## src/rtl/lutnn_if.sv

```systemverilog
// Image/config bus of the LUT network classifier: pixel vector and truth-table
// write port in, registered one-hot class out.
interface lutnn_if #(
    parameter int NET_INPUTS = 400,
    parameter int NET_OUTPUT = 10
);
    logic [NET_INPUTS-1:0] NET_I;
    logic                  CFG_WE;
    logic [8:0]            CFG_ADDR;
    logic [3:0]            CFG_DATA;
    logic [NET_OUTPUT-1:0] NET_O;

    modport master (output NET_I, CFG_WE, CFG_ADDR, CFG_DATA, input NET_O);
    modport slave  (input NET_I, CFG_WE, CFG_ADDR, CFG_DATA, output NET_O);
endinterface

```

## src/rtl/lutnn_top.sv

```systemverilog
// Two-layer LUT2 network with per-class popcount and lowest-index argmax.
// Input register, then one registered stage for the one-hot class.
module lutnn_top #(
    parameter int NET_INPUTS = 400,
    parameter int NET_OUTPUT = 10
) (
    input  logic   CLK,
    input  logic   RST,
    lutnn_if.slave bus
);
    localparam int N1  = NET_INPUTS / 2;
    localparam int N2  = N1 / 2;
    localparam int NPC = N2 / NET_OUTPUT;
    localparam int A1W = $clog2(N1);
    localparam int A2W = $clog2(N2);
    localparam int SW  = $clog2(NPC + 1);
    localparam int IW  = $clog2(NET_OUTPUT);
    localparam logic [3:0] TBL_AND = 4'b1000;

    logic [NET_INPUTS-1:0] in_q;
    logic                  vld_q;
    logic [NET_OUTPUT-1:0] net_o_q, net_o_d;
    logic [3:0]            t1_q [N1];
    logic [3:0]            t2_q [N2];
    logic [N1-1:0]         l1;
    logic [N2-1:0]         l2;
    logic [SW-1:0]         score [NET_OUTPUT];

    // Write decode: addresses at or above N1+N2 hit neither table.
    logic           we1, we2;
    logic [8:0]     off2;
    logic [A1W-1:0] a1;
    logic [A2W-1:0] a2;

    assign we1  = bus.CFG_WE && (bus.CFG_ADDR < 9'(N1));
    assign we2  = bus.CFG_WE && (bus.CFG_ADDR >= 9'(N1)) && (bus.CFG_ADDR < 9'(N1 + N2));
    assign off2 = bus.CFG_ADDR - 9'(N1);
    assign a1   = bus.CFG_ADDR[A1W-1:0];
    assign a2   = off2[A2W-1:0];

    genvar n;
    generate
        for (n = 0; n < N1; n++) begin : g_l1
            always_ff @(posedge CLK) begin
                if (RST)
                    t1_q[n] <= TBL_AND;
                else if (we1 && a1 == A1W'(n))
                    t1_q[n] <= bus.CFG_DATA;
            end
            assign l1[n] = t1_q[n][{in_q[2*n+1], in_q[2*n]}];
        end
        for (n = 0; n < N2; n++) begin : g_l2
            always_ff @(posedge CLK) begin
                if (RST)
                    t2_q[n] <= TBL_AND;
                else if (we2 && a2 == A2W'(n))
                    t2_q[n] <= bus.CFG_DATA;
            end
            assign l2[n] = t2_q[n][{l1[2*n+1], l1[2*n]}];
        end
    endgenerate

    always_comb begin
        for (int c = 0; c < NET_OUTPUT; c++) begin
            score[c] = '0;
            for (int j = 0; j < NPC; j++)
                score[c] = score[c] + SW'(l2[c*NPC+j]);
        end
    end

    // Strict greater-than keeps the lowest class index on ties.
    logic [SW-1:0] best_s;
    logic [IW-1:0] best_i;
    always_comb begin
        best_s  = score[0];
        best_i  = '0;
        for (int c = 1; c < NET_OUTPUT; c++) begin
            if (score[c] > best_s) begin
                best_s = score[c];
                best_i = IW'(c);
            end
        end
        net_o_d         = '0;
        net_o_d[best_i] = 1'b1;
    end

    // vld_q holds the output at zero until IN_R carries a post-reset sample.
    always_ff @(posedge CLK) begin
        if (RST) begin
            in_q    <= '0;
            vld_q   <= 1'b0;
            net_o_q <= '0;
        end else begin
            in_q    <= bus.NET_I;
            vld_q   <= 1'b1;
            net_o_q <= vld_q ? net_o_d : '0;
        end
    end

    assign bus.NET_O = net_o_q;
endmodule

```

## src/flat_wrapper.sv

```systemverilog
// flat-port wrapper written by rule: the top's interface ports become plain ports
module lutnn_top_flat 
#(
    parameter int NET_INPUTS = 400,
    parameter int NET_OUTPUT = 10
)
  (CLK, RST, bus_NET_I, bus_CFG_WE, bus_CFG_ADDR, bus_CFG_DATA, bus_NET_O);
  lutnn_if #(.NET_INPUTS(NET_INPUTS), .NET_OUTPUT(NET_OUTPUT)) bus_i ();
  input  logic CLK;
  input  logic RST;
  input wire logic [$bits(bus_i.NET_I)-1:0] bus_NET_I;
  input wire logic [$bits(bus_i.CFG_WE)-1:0] bus_CFG_WE;
  input wire logic [$bits(bus_i.CFG_ADDR)-1:0] bus_CFG_ADDR;
  input wire logic [$bits(bus_i.CFG_DATA)-1:0] bus_CFG_DATA;
  output wire logic [$bits(bus_i.NET_O)-1:0] bus_NET_O;
  assign bus_i.NET_I = bus_NET_I;
  assign bus_i.CFG_WE = bus_CFG_WE;
  assign bus_i.CFG_ADDR = bus_CFG_ADDR;
  assign bus_i.CFG_DATA = bus_CFG_DATA;
  assign bus_NET_O = bus_i.NET_O;
  lutnn_top #(.NET_INPUTS(NET_INPUTS), .NET_OUTPUT(NET_OUTPUT)) u_core (.CLK(CLK), .RST(RST), .bus(bus_i));
endmodule
```

## config.mk

```make
export PLATFORM = asap7
export DESIGN_NAME = lutnn_top_flat
export DESIGN_NICKNAME = d
export VERILOG_FILES = /design/src/rtl/lutnn_if.sv /design/src/rtl/lutnn_top.sv /design/src/flat_wrapper.sv
export SDC_FILE = /design/constraint.sdc
export NUM_CORES = 2
export LEC_CHECK = 0
export ABC_AREA = 1
export BUFFER_PORTS_ARGS = -buffer_cell BUFx2_ASAP7_75t_R
export CORE_MARGIN = 1.2
export CORE_UTILIZATION = 55
export CORNER = BC
export DETAILED_ROUTE_END_ITERATION = 8
export GPL_TIMING_DRIVEN = 0
export PLACE_DENSITY = 0.75
export SLEW_MARGIN = 10
export SYNTH_ARGS = -nofsm -noshare
export SYNTH_HDL_FRONTEND = slang
export SYNTH_SLANG_ARGS = --single-unit
```

## constraint.sdc

```tcl
# times in ps, capacitances in fF
create_clock -name CLK -period 1390 [get_ports CLK]
set_input_delay 69.5 -clock CLK [delete_from_list [all_inputs] [get_ports CLK]]
set_output_delay 69.5 -clock CLK [all_outputs]
set_load 5 [all_outputs]
```

==> flow_summary.json <==
{
  "status": "completed",
  "crit_path_frequent_cell": "NAND2x2",
  "mostFrequentLayoutCell": "BUFx2",
  "yosysUniqueCellTypes": 34,
  "netlist_area_mm2": 0.00102,
  "n_antenna_cell": 0,
  "ff_latch_area_um2": 470,
  "multi_input_area_um2": 451,
  "power_density_mw_per_mm2": 4400,
  "ir_worst_vdd_uv": 3560,
  "setup_ws_ps": 44.9,
  "root_buffer": "BUFx16f",
  "detail_route.drc_violations": 0,
  "finish.utilization_pct": 63.5,
  "clockBufferDepth": 3,
  "setup_viol": 0,
  "critical_path.slowest_cell": "FAx1",
  "rsz0062_at_grt": "no",
  "stdcell_count": 9644,
  "synth_warnings": 3,
  "crit_buf_inv": 12,
  "synthCells": 7927,
  "io_pins": 426,
  "vias": 79800,
  "via_per_inst": 8.27,
  "period_share_pct": 96.8,
  "dp_cells": 8742,
  "stdcell_area_mm2": 0.00116,
  "die-area_mm2": 0.00207,
  "min_period_ps": 1345,
  "ant_nets": 0,
  "synthesis.area_per_instance_um2": 0.129,
  "path_clk_slew_ps": 20,
  "fin_nets": 9659,
  "dp_slack_ps": 38.7,
  "clock-sinks": 1611,
  "worst_pin_slew_ps": 173,
  "slew_headroom_pct": 45.9,
  "crit_path_max_incr_delay_ps": 67,
  "cp.required_ps": 1464,
  "finalClockSkew_ps": 15.7,
  "hold_path_class": "input port to flop",
  "cts_inserted_buffers": 81,
  "first_pass_iters": 6,
  "path_class": "flop to flop",
  "start_kind": "flop",
  "dpl_cell_area_mm2": 0.00106,
  "dpl.hpwl_um": 22800,
  "power_mw": 5.13,
  "cp.arrival_ps": 1419,
  "fp.dieH_um": 45.5,
  "rows": 158,
  "slew_viol_final": 0,
  "fmaxAchievable_mhz": 743,
  "ys_ff_latch": 1611,
  "insertion_delay_ps": 90,
  "cts-resized-gates": 0,
  "crit_family": "compound AO/OA/AOI/OAI gates",
  "cp_max_fo": 9,
  "htree_levels": 3,
  "gr-total-overflow": 0,
  "drt_wl_total_um": 31300,
  "start_util_pct": 55.7,
  "area_delta_synth_final_pct": 14.1,
  "cap_violations": 0,
  "gp_congestion": 0.652,
  "nFillCells": 8928,
  "fin_tns_setup_ps": 0,
  "hold_violations": 0,
  "grt_pass1_wl_um": 43200,
  "syn_nets": 8401,
  "end_kind": "flop",
  "grt_max_degree": 29,
  "cellLeakagePower_nw": 739,
  "grt_usage_pct": 17.5,
  "mostFrequentLayoutCells": "1643 x BUFx2, 1611 x DFFHQNx1, 1478 x INVx1, 982 x AO32x1, 805 x NAND2x1",
  "portBuffers": 419,
  "die_x_um": 45.5,
  "holdWs_ps": 6.41,
  "cts_tree": "built",
  "drive_gt1_share_pct": 29.1,
  "synth_seq_area_share_pct": 46.0,
  "wl_per_cell_um": 3.24,
  "grt_pass1_vias": 70300,
  "first_iter_violations": 2183,
  "core_area_mm2": 0.00183
}
[final cells by class]
| cell class | count | share of cell area, % |
|---|---|---|
| multi-input cells | 4359 | 38.8 |
| flip-flops and latches | 1611 | 40.3 |
| clock buffers | 120 | 3.70 |
| well taps | 396 | 0.992 |
| repair buffers | 1175 | 7.36 |
| plain buffers | 467 | 2.92 |
| inverters | 1490 | 5.62 |
| clock inverters | 26 | 0.304 |
[worst paths after layout]
path,from,to,slack [ps],cells past startpoint
max,u_core.in_q[4],u_core.bus.NET_O[4],45,62
min,bus_NET_I[76],u_core.in_q[76],6,3
max reg2reg,u_core.in_q[4],u_core.bus.NET_O[4],45,62
min reg2reg,u_core.t1_q[1][139],u_core.t1_q[1][139],35,1
[per-layer routing]
metal / up-vias / wire length [um] / GRT usage (%) / share of wire [%]
M5: 37 / 1230 / 4.04 / 3.9
M1: 29100 / - / - / -
M3: 7037 / 14800 / 35.6 / 47
M2: 42700 / 9580 / 37.3 / 31
M4: 855 / 5630 / 8.93 / 18
M6: 10 / 19 / 0 / 0.061
M7: - / 13 / 0.0588 / 0.042
[synth_stat cells (all sizes together)]
cell type | n | area, um^2
DFFHQN | 1611 | 470
INV | 1490 | 65.4
AO32 | 982 | 115
NAND2 | 817 | 72.2
AND2 | 609 | 53.3
BUF | 467 | 34.0
NOR2 | 415 | 36.5
AO21 | 408 | 35.7
AOI21 | 223 | 26.0
AOI22 | 203 | 29.6
AND3 | 169 | 14.8
OA21 | 119 | 12.1
OAI21 | 114 | 13.3
OA211 | 85 | 9.91
FA | 58 | 11.8
AO22 | 42 | 5.51
OA22 | 34 | 4.96
NAND3 | 22 | 3.92
OR2 | 14 | 1.22
AND4 | 10 | 1.02
XNOR2 | 9 | 1.44
OAI22 | 8 | 1.17
AND5 | 6 | 0.700
OR5 | 4 | 0.467
XOR2 | 4 | 0.642
NOR3 | 2 | 0.321
AOI211 | 1 | 0.175
OR3 | 1 | 0.0875
[kinds of logic after synthesis]
kind of cell	synth area share, %
xor gates and xnor gates	0.204
and+or+nand+nor	18.1
buffers and inverters	9.75
adders and majority gates	1.16
DFF	46.0
AOI/OAI and AO/OA	24.8
[registers in the layout, indices dropped and copies added, names as in the netlist]
register	count
u_core.t1_q	800
u_core.in_q	400
u_core.bus.NET_O	10
u_core.t2_q	400
u_core.vld_q	1
[report_power, final]
group	internal (mW)	switching (mW)
Combinational	0.580	1.17
Clock	0.938	0.644
Sequential	1.76	0.0256
[tightest hold or removal path, delay by kind of cell]
family | cells | cell delay (ps)
simple gates | 1 | 12
buf+inv | 2 | 22
[repair_timing]
item                                    CTS  global route
hold buffers                            751             0
setup buffers                             0             5
hold endpoints to repair                400             0
endpoints found under the setup margin    0             9
No activity file was read; power rests on OpenSTA's default activity.
